--- config.mk ---
export PLATFORM = ihp-sg13g2
export DESIGN_NAME = inst_fetch_unit
export DESIGN_NICKNAME = d
export VERILOG_FILES = /design/src/rtl/inst_fetch_unit.sv
export SDC_FILE = /design/constraint.sdc
export NUM_CORES = 1
export LEC_CHECK = 0
export BUFFER_PORTS_ARGS = -buffer_cell sg13g2_buf_2
export CORE_ASPECT_RATIO = 0.9
export CORE_UTILIZATION = 53
export CTS_CLUSTER_SIZE = 6
export DETAILED_ROUTE_END_ITERATION = 10
export PLACE_DENSITY = 0.83
export SLEW_MARGIN = 0
export SYNTH_ARGS = -nofsm -noshare
export SYNTH_HDL_FRONTEND = slang
export SYNTH_SLANG_ARGS = --single-unit
--- constraint.sdc ---
create_clock -name clk -period 4.2 [get_ports clk]
set_input_delay 0.84 -clock clk [delete_from_list [all_inputs] [get_ports clk]]
set_output_delay 0.84 -clock clk [all_outputs]
set_load 0.02 [all_outputs]
--- src/rtl/inst_fetch_unit.sv ---
// Instruction fetch unit: issues word-aligned fetches to instruction memory,
// holds one fetched instruction for decode, and handles redirects from
// downstream (branches/jumps), discarding data from squashed requests.
//
// Handshakes:
//   imem_req/imem_ack : a request is outstanding while imem_req=1. imem_addr
//     is held stable until the cycle imem_ack=1, which completes it and
//     carries imem_rdata in that same cycle.
//   instr_valid/instr_ready : the held instruction transfers on a cycle where
//     instr_valid=1 and instr_ready=1. While instr_valid=1 and not accepted,
//     instr/instr_pc/opcode/pc_plus4 stay stable. A redirect withdraws the
//     held instruction, even if instr_ready is also high.
module inst_fetch_unit #(
    parameter logic [31:0] RESET_PC = 32'h0000_0000
) (
    input  logic        clk,
    input  logic        rst,
    output logic        imem_req,
    output logic [31:0] imem_addr,
    input  logic        imem_ack,
    input  logic [31:0] imem_rdata,
    input  logic        redirect,
    input  logic [31:0] redirect_target,
    input  logic        instr_ready,
    output logic        instr_valid,
    output logic [31:0] instr,
    output logic [5:0]  opcode,
    output logic [31:0] instr_pc,
    output logic [31:0] pc_plus4,
    output logic [1:0]  fsm_state
);

    typedef enum logic [1:0] {
        IDLE   = 2'd0,
        REQ    = 2'd1,
        VALID  = 2'd2,
        SQUASH = 2'd3
    } state_t;

    state_t      state;
    state_t      state_next;
    logic [31:0] pc;
    logic [31:0] pc_next;
    logic [31:0] req_addr;
    logic [31:0] target_aligned;
    logic        capture;
    logic        load_req;

    // Redirect targets are always forced onto a word boundary.
    assign target_aligned = {redirect_target[31:2], 2'b00};

    // Next-state, next-pc and capture decisions for the fetch FSM.
    always_comb begin
        state_next = state;
        pc_next    = pc;
        capture    = 1'b0;
        case (state)
            IDLE: begin
                state_next = REQ;
                if (redirect) pc_next = target_aligned;
            end
            REQ: begin
                if (imem_ack) begin
                    if (redirect) begin
                        // Returned word belongs to the old path: drop it and
                        // re-issue at the target next cycle.
                        pc_next = target_aligned;
                    end else begin
                        capture    = 1'b1;
                        pc_next    = req_addr + 32'd4;
                        state_next = VALID;
                    end
                end else if (redirect) begin
                    // Request cannot be abandoned; wait out its ack in SQUASH.
                    pc_next    = target_aligned;
                    state_next = SQUASH;
                end
            end
            VALID: begin
                if (redirect) begin
                    pc_next    = target_aligned;
                    state_next = REQ;
                end else if (instr_ready) begin
                    state_next = REQ;
                end
            end
            SQUASH: begin
                if (redirect) pc_next = target_aligned;
                if (imem_ack) state_next = REQ;
            end
            default: state_next = IDLE;
        endcase
    end

    // A new request address is latched whenever a fresh request begins,
    // including a re-issue from REQ after a same-cycle ack+redirect.
    assign load_req = (state_next == REQ) && ((state != REQ) || redirect);

    // State, PC, request address and held instruction registers.
    always_ff @(posedge clk or posedge rst) begin
        if (rst) begin
            state    <= IDLE;
            pc       <= RESET_PC;
            req_addr <= RESET_PC;
            instr    <= 32'd0;
            instr_pc <= 32'd0;
        end else begin
            state <= state_next;
            pc    <= pc_next;
            if (load_req) req_addr <= pc_next;
            if (capture) begin
                instr    <= imem_rdata;
                instr_pc <= req_addr;
            end
        end
    end

    assign imem_req    = (state == REQ) || (state == SQUASH);
    assign imem_addr   = req_addr;
    assign instr_valid = (state == VALID);
    assign opcode      = instr[31:26];
    assign pc_plus4    = instr_pc + 32'd4;
    assign fsm_state   = state;

endmodule

==> results of run 1 <==
[routing by layer]
layer / track usage, % / vias up / wire [µm]
Metal4: 0.254 / 3 / 882
Metal3: 15.6 / 131 / 11100
Metal5: 0 / - / 8
Metal1: - / 2701 / -
Metal2: 29.1 / 2483 / 15200
[report_power, final]
part           switching (mW)  total [mW]  internal (mW)
combinational           0.564        1.00          0.436
sequential              0.215        2.29           2.07
clock                   0.455        1.58           1.13
total                    1.23        4.87           3.64
[worst paths after layout]
path | startpoint | end | slack, ns | cells after the start
min in group asynchronous | rst | imem_addr[6] | 0.78 | 2
worst max-delay path | instr_pc[3] | pc_plus4[30] | 1.29 | 6
worst max register to register | fsm_state[0] | instr[4] | 2.28 | 6
worst min register to register | pc[1] | pc[1] | 0.31 | 2
max in group asynchronous | rst | instr_pc[1] | 2.64 | 5
worst min-delay path | pc[1] | pc[1] | 0.31 | 2
[flip-flops by register name (all words and copies together), names as in the netlist]
name / cells
imem_addr: 32
instr: 32
instr_pc: 32
pc: 32
fsm_state: 2
[stage by stage]
stage	hold slack [ns]	power, mW	setup slack, ns
final	0.308	4.87	1.29
after CTS	0.309	4.89	1.25
after global placement	0.291	3.25	1.66
after detailed placement	0.302	3.30	1.59
after global routing	0.323	5.05	1.09
after floorplan	0.284	2.86	0.930
[cell usage after synthesis (3+ instances only)]
library cell and number:
dfrbpq_1 130, o21ai_1 72, mux2_1 66, nand2_1 62, buf_1 46, xnor2_1 42, nor2b_1 21, a22oi_1 18
nand3_1 18, inv_1 17, nand4_1 15, a21oi_1 13, nor2_1 11, xor2_1 11, and2_1 8, and4_1 8
nor3_1 8, or3_1 5, nand3b_1 4, a21o_1 3, buf_2 3, buf_8 3, nor4_1 3
[worst register-to-register path, delay by kind of cell, from the launching register on]
| kind | cells | stage delay, ns |
|---|---|---|
| flip-flops | 1 | 0.23 |
| AND/OR/NAND/NOR | 2 | 0.61 |
| buffers and inverters | 3 | 0.76 |
| multiplexers | 1 | 0.22 |
[final cells by class]
cell class / instances / share of cell area (%)
timing repair buffer: 260 / 15.2
inverter: 17 / 0.624
clock buffer: 49 / 10.1
multi-input combinational: 401 / 31.0
clock inverter: 2 / 0.0734
sequential: 130 / 43.0
[kinds of logic after synthesis]
logic type                synth area share (%)
buffers and inverters                     4.57
AOI/OAI and AO/OA                         8.75
muxes                                     10.4
xor gates and xnor gates                  6.70
DFF                                       55.4
and+or+nand+nor                           14.1
==> flow_summary.ini, run 1 <==
[grt]
gr-usage-all-layers_pct = 10.9
grt_max_degree = 17
grt_pass1_wl_um = 41200
antenna_found_initial = 0
grt_pass1_vias = 5457
grt_overflow = 0

[power_and_ir_drop]
p_per_area_nw_per_um2 = 328
leakage_nw = 506
ir_drop_mv = 3.22

[worst_hold_path]
hp-class = reg -> reg

[worst_setup_path]
cp.required_ns = 3.36
worst_path_max_delay_cell = nor4_2
crit_path_cell_trace = and4_2 -> nand4_1 -> nor4_2 -> nand4_1 -> xnor2_1 -> buf_2
cp_common_cell = nand4_1
cp_max_fo = 7
worstSetupPathType = reg -> out
critical_path.top_delay_family = simple AND/OR/NAND/NOR gates
cp_data_arrival_time_ns = 2.07
slowest_delay_ns = 0.42
worst_setup_path_end_kind = primary output
startpoint_type = flip-flop
path_buf_inv = 1

[final_layout]
n_fill_cell = 952
final_area_um2 = 14800
final_cell_mix = buf_2 (204), dfrbpq_1 (130), o21ai_1 (72)
instances_no_fill = 859
drive_above_1_share_pct = 30.2
final-seq-area_um2 = 6370
nNetsFinal = 928
diodes = 0
multi_input_area_um2 = 4590
fin_util_pct = 70.5
syn2layout_area_growth_pct = 29.1
final_common_cell = buf_2

[clock_network]
cts_buffers = 49
cts_sinks = 130
clockRootBuffer = buf_8
cts_tree = built
htreeDepth = 5
path_clk_slew_ns = 0.02
clk_latency_ns = 0.37
cts-resized-gates = 0
cts_setup_buffers = 0
clock_path_buffers = 3
cts_hold_buf = 0

[route]
wl_um = 27100
via_count = 5318
first_pass_iters = 4
via_per_inst = 6.19
antenna_left = 0
wl_per_cell_um = 31.6
drt_first_iter_violations = 290
drc = 0

[run_status]
status = complete, but fails checks
violations = fanout limit

[timing]
finalHoldViolCount = 0
max_slew_margin_pct = 80.6
fanout_violations = 1
min_period_ns = 2.91
skew_ns = 0.00942
worst_pin_slew_ns = 0.488
setup_tns_ns = 0
finalSetupViolations = 0
grt_setup_unrepaired = no
fmaxAchievable_mhz = 344
slew_violations = 0
period_share_pct = 69.3

[yosys]
syn_area_um2 = 11500
yosysTopAreaCell = dfrbpq_1
synth_area_leaders = dfrbpq_1 (55%), mux2_1 (10%), o21ai_1 (5.7%)
yosysWarnings = 1
netlist_instances = 600
synth_top_area_share_pct = 55.4
synth.net_count = 669
yosysSeqAreaShare_pct = 55.4
synth.distinct_cells = 32
ys_ff_latch = 130
ys.flop_type = dfrbpq_1
synth_area_per_cell_um2 = 19.1

[place]
post-place-cells = 808
place_congestion = 0.523
placed_cell_area_um2 = 13300
dp_hpwl_um = 20800
numPortBuffers = 204

[die]
tap_cells = 0
initial_core_util_pct = 54.6
dieWidth_um = 190
dieHeight_um = 175
row_count = 36
io_pins = 207
coreArea_um2 = 21000
die-area_um2 = 33200

[job]
maxCapViolCount = 0
No activity file was read; power rests on OpenSTA's default activity.
==> run 2, diff against run 1 <==
CORE_UTILIZATION = 48   (was 53)
PLACE_DENSITY = 0.79   (was 0.83)
clock period = 2.6 ns   (was 4.2 ns; I/O delays follow)
==> flow_summary.ini, run 2 (same netlist as run 1, synthesis figures left out) <==
[power_and_ir_drop]
finalPower_mw = 7.87
p_per_area_nw_per_um2 = 527
ir_drop_mv = 13.9
leakage_nw = 651

[timing]
finalHoldViolCount = 0
setup_tns_ns = 0
min_period_ns = 2.38
worst_pin_slew_ns = 0.431
grt_setup_unrepaired = no
finalSetupViolations = 0
fanout_violations = 1
setup_slack_ns = 0.224
fmaxAchievable_mhz = 421
hold_slack_ns = 0.307
max_slew_margin_pct = 82.8
slew_violations = 0
skew_ns = 0.00687
period_share_pct = 91.4

[clock_network]
htreeDepth = 5
cts_buffers = 49
clk_latency_ns = 0.37
path_clk_slew_ns = 0.02
cts_hold_buf = 0
cts_sinks = 130
clockRootBuffer = buf_8
clock_path_buffers = 3
cts_tree = built

[worst_hold_path]
hp-class = reg -> reg
holdPathStages = 2
min-delay-start = pc[1]
hold_end = pc[1]

[final_layout]
n_fill_cell = 1114
instances_no_fill = 869
final_common_cell = buf_2
final_area_um2 = 14900
nNetsFinal = 938
final-seq-area_um2 = 6370
multi_input_area_um2 = 4600
drive_above_1_share_pct = 30.8
final_cell_mix = buf_2 (210), dfrbpq_1 (130), o21ai_1 (72)
syn2layout_area_growth_pct = 30.1
fin_util_pct = 63.9
diodes = 0

[die]
die-area_um2 = 36000
tap_cells = 0
dieWidth_um = 198
io_pins = 207
dieHeight_um = 182
initial_core_util_pct = 49.1
coreArea_um2 = 23400
row_count = 38

[worst_setup_path]
rrSetupSlack_ns = 1.00
worst_setup_path_end_kind = primary output
worstSetupPathType = reg -> out
cp_max_fo = 7
cp.required_ns = 2.08
startpoint_type = flip-flop
reg2reg_depth = 8
cp_data_arrival_time_ns = 1.86
timing.rr.end = imem_addr[17]
reg2reg_from = fsm_state[0]

[grt]
grt_max_degree = 17
grt_pass1_wl_um = 40800
grt_overflow = 0
grt_pass1_vias = 5547
antenna_found_initial = 0
gr-usage-all-layers_pct = 9.89

[route]
wirelength_metal2_um = 14800
via_per_inst = 6.20
wl_um = 27100
drc = 0
wl_metal3_um = 11500
first_pass_iters = 4
via_count = 5391
dr_wl_metal4_um = 756
drt_first_iter_violations = 299
wl_per_cell_um = 31.2
antenna_left = 0

[run_status]
violations = fanout limit
status = complete, but fails checks

[place]
placed_cell_area_um2 = 13400
numPortBuffers = 204
place_ws_ns = 0.475
post-place-cells = 817
place_congestion = 0.526
dp_hpwl_um = 21100

[job]
maxCapViolCount = 0
[run 2: cell types whose count changed in the layout (fill, tap and decap cells not counted), sizes merged]
cell  change
buf      +10
[run 2: worst max-delay path: stages, from the launching register on]
cell and delay [ns]:
dfrbpq_1 0.25, and4_2 0.26, nand4_1 0.25, buf_1 0.15
nor4_2 0.21, nand3_1 0.14, xnor2_1 0.12, buf_2 0.10
[run 2: metal layers]
metal   GRT usage (%)  part of all wire, %  up-vias
Metal5              0                    0        -
Metal4          0.244                  2.8        0
Metal3           14.8                   42      134
Metal2           25.7                   55     2545
Metal1              -                    -     2712
[run 2: what timing repair did]
| action | 4_1_cts | 5_1_grt |
|---|---|---|
| setup buffers | 0 | 1 |
| resized for setup | 0 | 1 |
| endpoints found under the setup margin | 0 | 4 |
[run 2: power breakdown]
| group | switching, mW | internal [mW] | total [mW] |
|---|---|---|---|
| registers | 0.349 | 3.35 | 3.69 |
| clock network | 0.740 | 1.82 | 2.56 |
| logic | 0.907 | 0.709 | 1.62 |
| total | 2.00 | 5.88 | 7.87 |
[run 2: area by class of cell]
cell class,instances,share of cell area [%]
inverter,17,0.632
clock buffer,49,10.1
sequential,130,42.6
clock inverter,2,0.0729
timing repair buffer,270,15.8
multi-input combinational,401,30.8
[run 2: how the worst max path moves through the flow]
stage	from	end	slack [ns]
after floorplan	instr_pc[3]	pc_plus4[30]	0.72
after global placement	instr_pc[3]	pc_plus4[31]	0.50
after detailed placement	instr_pc[3]	pc_plus4[31]	0.48
after CTS	instr_pc[3]	pc_plus4[31]	0.08
after global routing	instr_pc[3]	pc_plus4[31]	0.08
final	instr_pc[3]	pc_plus4[31]	0.22
==> run 3, diff against run 2 <==
REMOVE_ABC_BUFFERS = 1   (was unset)
==> flow_summary.ini, run 3 (same netlist as run 1, synthesis figures left out) <==
[worst_setup_path]
worst_setup_path_end_kind = primary output
worstSetupPathType = reg -> out
cp_data_arrival_time_ns = 1.88
cp_max_fo = 7
cp.required_ns = 2.08
startpoint_type = flip-flop

[final_layout]
nNetsFinal = 937
final-seq-area_um2 = 6370
final_common_cell = buf_2
fin_util_pct = 63.7
multi_input_area_um2 = 4590
diodes = 0
final_area_um2 = 14900
drive_above_1_share_pct = 30.2
n_fill_cell = 1128
syn2layout_area_growth_pct = 29.7
final_cell_mix = buf_2 (207), dfrbpq_1 (130), o21ai_1 (72)

[timing]
finalHoldViolCount = 0
skew_ns = 0.0165
worst_pin_slew_ns = 0.454
fmaxAchievable_mhz = 417
hold_slack_ns = 0.312
slew_violations = 0
min_period_ns = 2.40
fanout_violations = 1
grt_setup_unrepaired = no
max_slew_margin_pct = 81.9
period_share_pct = 92.1
setup_tns_ns = 0
finalSetupViolations = 0

[clock_network]
cts_buffers = 49
cts_setup_buffers = 0
cts_tree = built
cts-resized-gates = 0
cts_sinks = 130
clock_path_buffers = 3
htreeDepth = 5
clk_latency_ns = 0.37
clockRootBuffer = buf_8
path_clk_slew_ns = 0.02
cts_hold_buf = 0

[job]
maxCapViolCount = 0

[die]
dieWidth_um = 198
tap_cells = 0
initial_core_util_pct = 49.1
coreArea_um2 = 23400
dieHeight_um = 182
die-area_um2 = 36000
row_count = 38
io_pins = 207

[route]
wl_um = 26900
via_per_inst = 6.08
drt_first_iter_violations = 239
via_count = 5280
drc = 0
first_pass_iters = 4
antenna_left = 0
wl_per_cell_um = 30.9

[grt]
grt_pass1_wl_um = 40900
grt_pass1_vias = 5563
gr-usage-all-layers_pct = 9.89
grt_overflow = 0
grt_max_degree = 17
antenna_found_initial = 0

[power_and_ir_drop]
finalPower_mw = 7.87
ir_drop_mv = 14.3
p_per_area_nw_per_um2 = 528
leakage_nw = 651

[place]
numPortBuffers = 204
dp_hpwl_um = 21000
placed_cell_area_um2 = 13400
place_congestion = 0.509

[worst_hold_path]
hp-class = reg -> reg

[run_status]
status = complete, but fails checks
violations = fanout limit
run 3: critical path, stage by stage (launching register included):
cell and delay [ns]:
dfrbpq_1 0.25, and4_2 0.25, nand4_1 0.30, nor4_1 0.33
nand3_1 0.15, xnor2_1 0.12, buf_2 0.11
run 3: final cells by class:
class,instances,area share [%]
Sequential cell,130,42.7
Multi-Input combinational cell,401,30.8
Timing Repair Buffer,269,15.6
Clock buffer,49,10.1
Inverter,17,0.621
Clock inverter,2,0.0731
run 3: report_power, final:
group / switching [mW] / internal, mW
registers: 0.345 / 3.35
clock network: 0.742 / 1.82
logic: 0.903 / 0.708
run 3: worst paths after layout:
check                             start  slack, ns           end  depth (start not counted)
min reg2reg                       pc[0]       0.31         pc[0]                          2
min in group asynchronous           rst       0.47        pc[18]                          2
max reg2reg                imem_addr[2]       1.02        pc[30]                          6
max in group asynchronous           rst       1.37     instr[13]                          5
max                         instr_pc[3]       0.20  pc_plus4[31]                          6
min                               pc[0]       0.31         pc[0]                          2
run 3: through the flow:
step           setup slack [ns]  instances
3_3_place_gp              0.484        814
3_5_place_dp              0.421        814
5_1_grt                  0.0816        868
6_report                  0.204        868
2_1_floorplan             -1.10        548
4_1_cts                  0.0153        865
run 3: per-layer routing:
metal / routed length (µm) / up-vias / part of all wire [%] / global-route usage, %
Metal2: 13800 / 2437 / 51 / 24.3
Metal1: - / 2723 / - / -
Metal5: 30 / - / 0.11 / 0
Metal3: 12300 / 115 / 46 / 16.0
Metal4: 699 / 5 / 2.6 / 0.0854
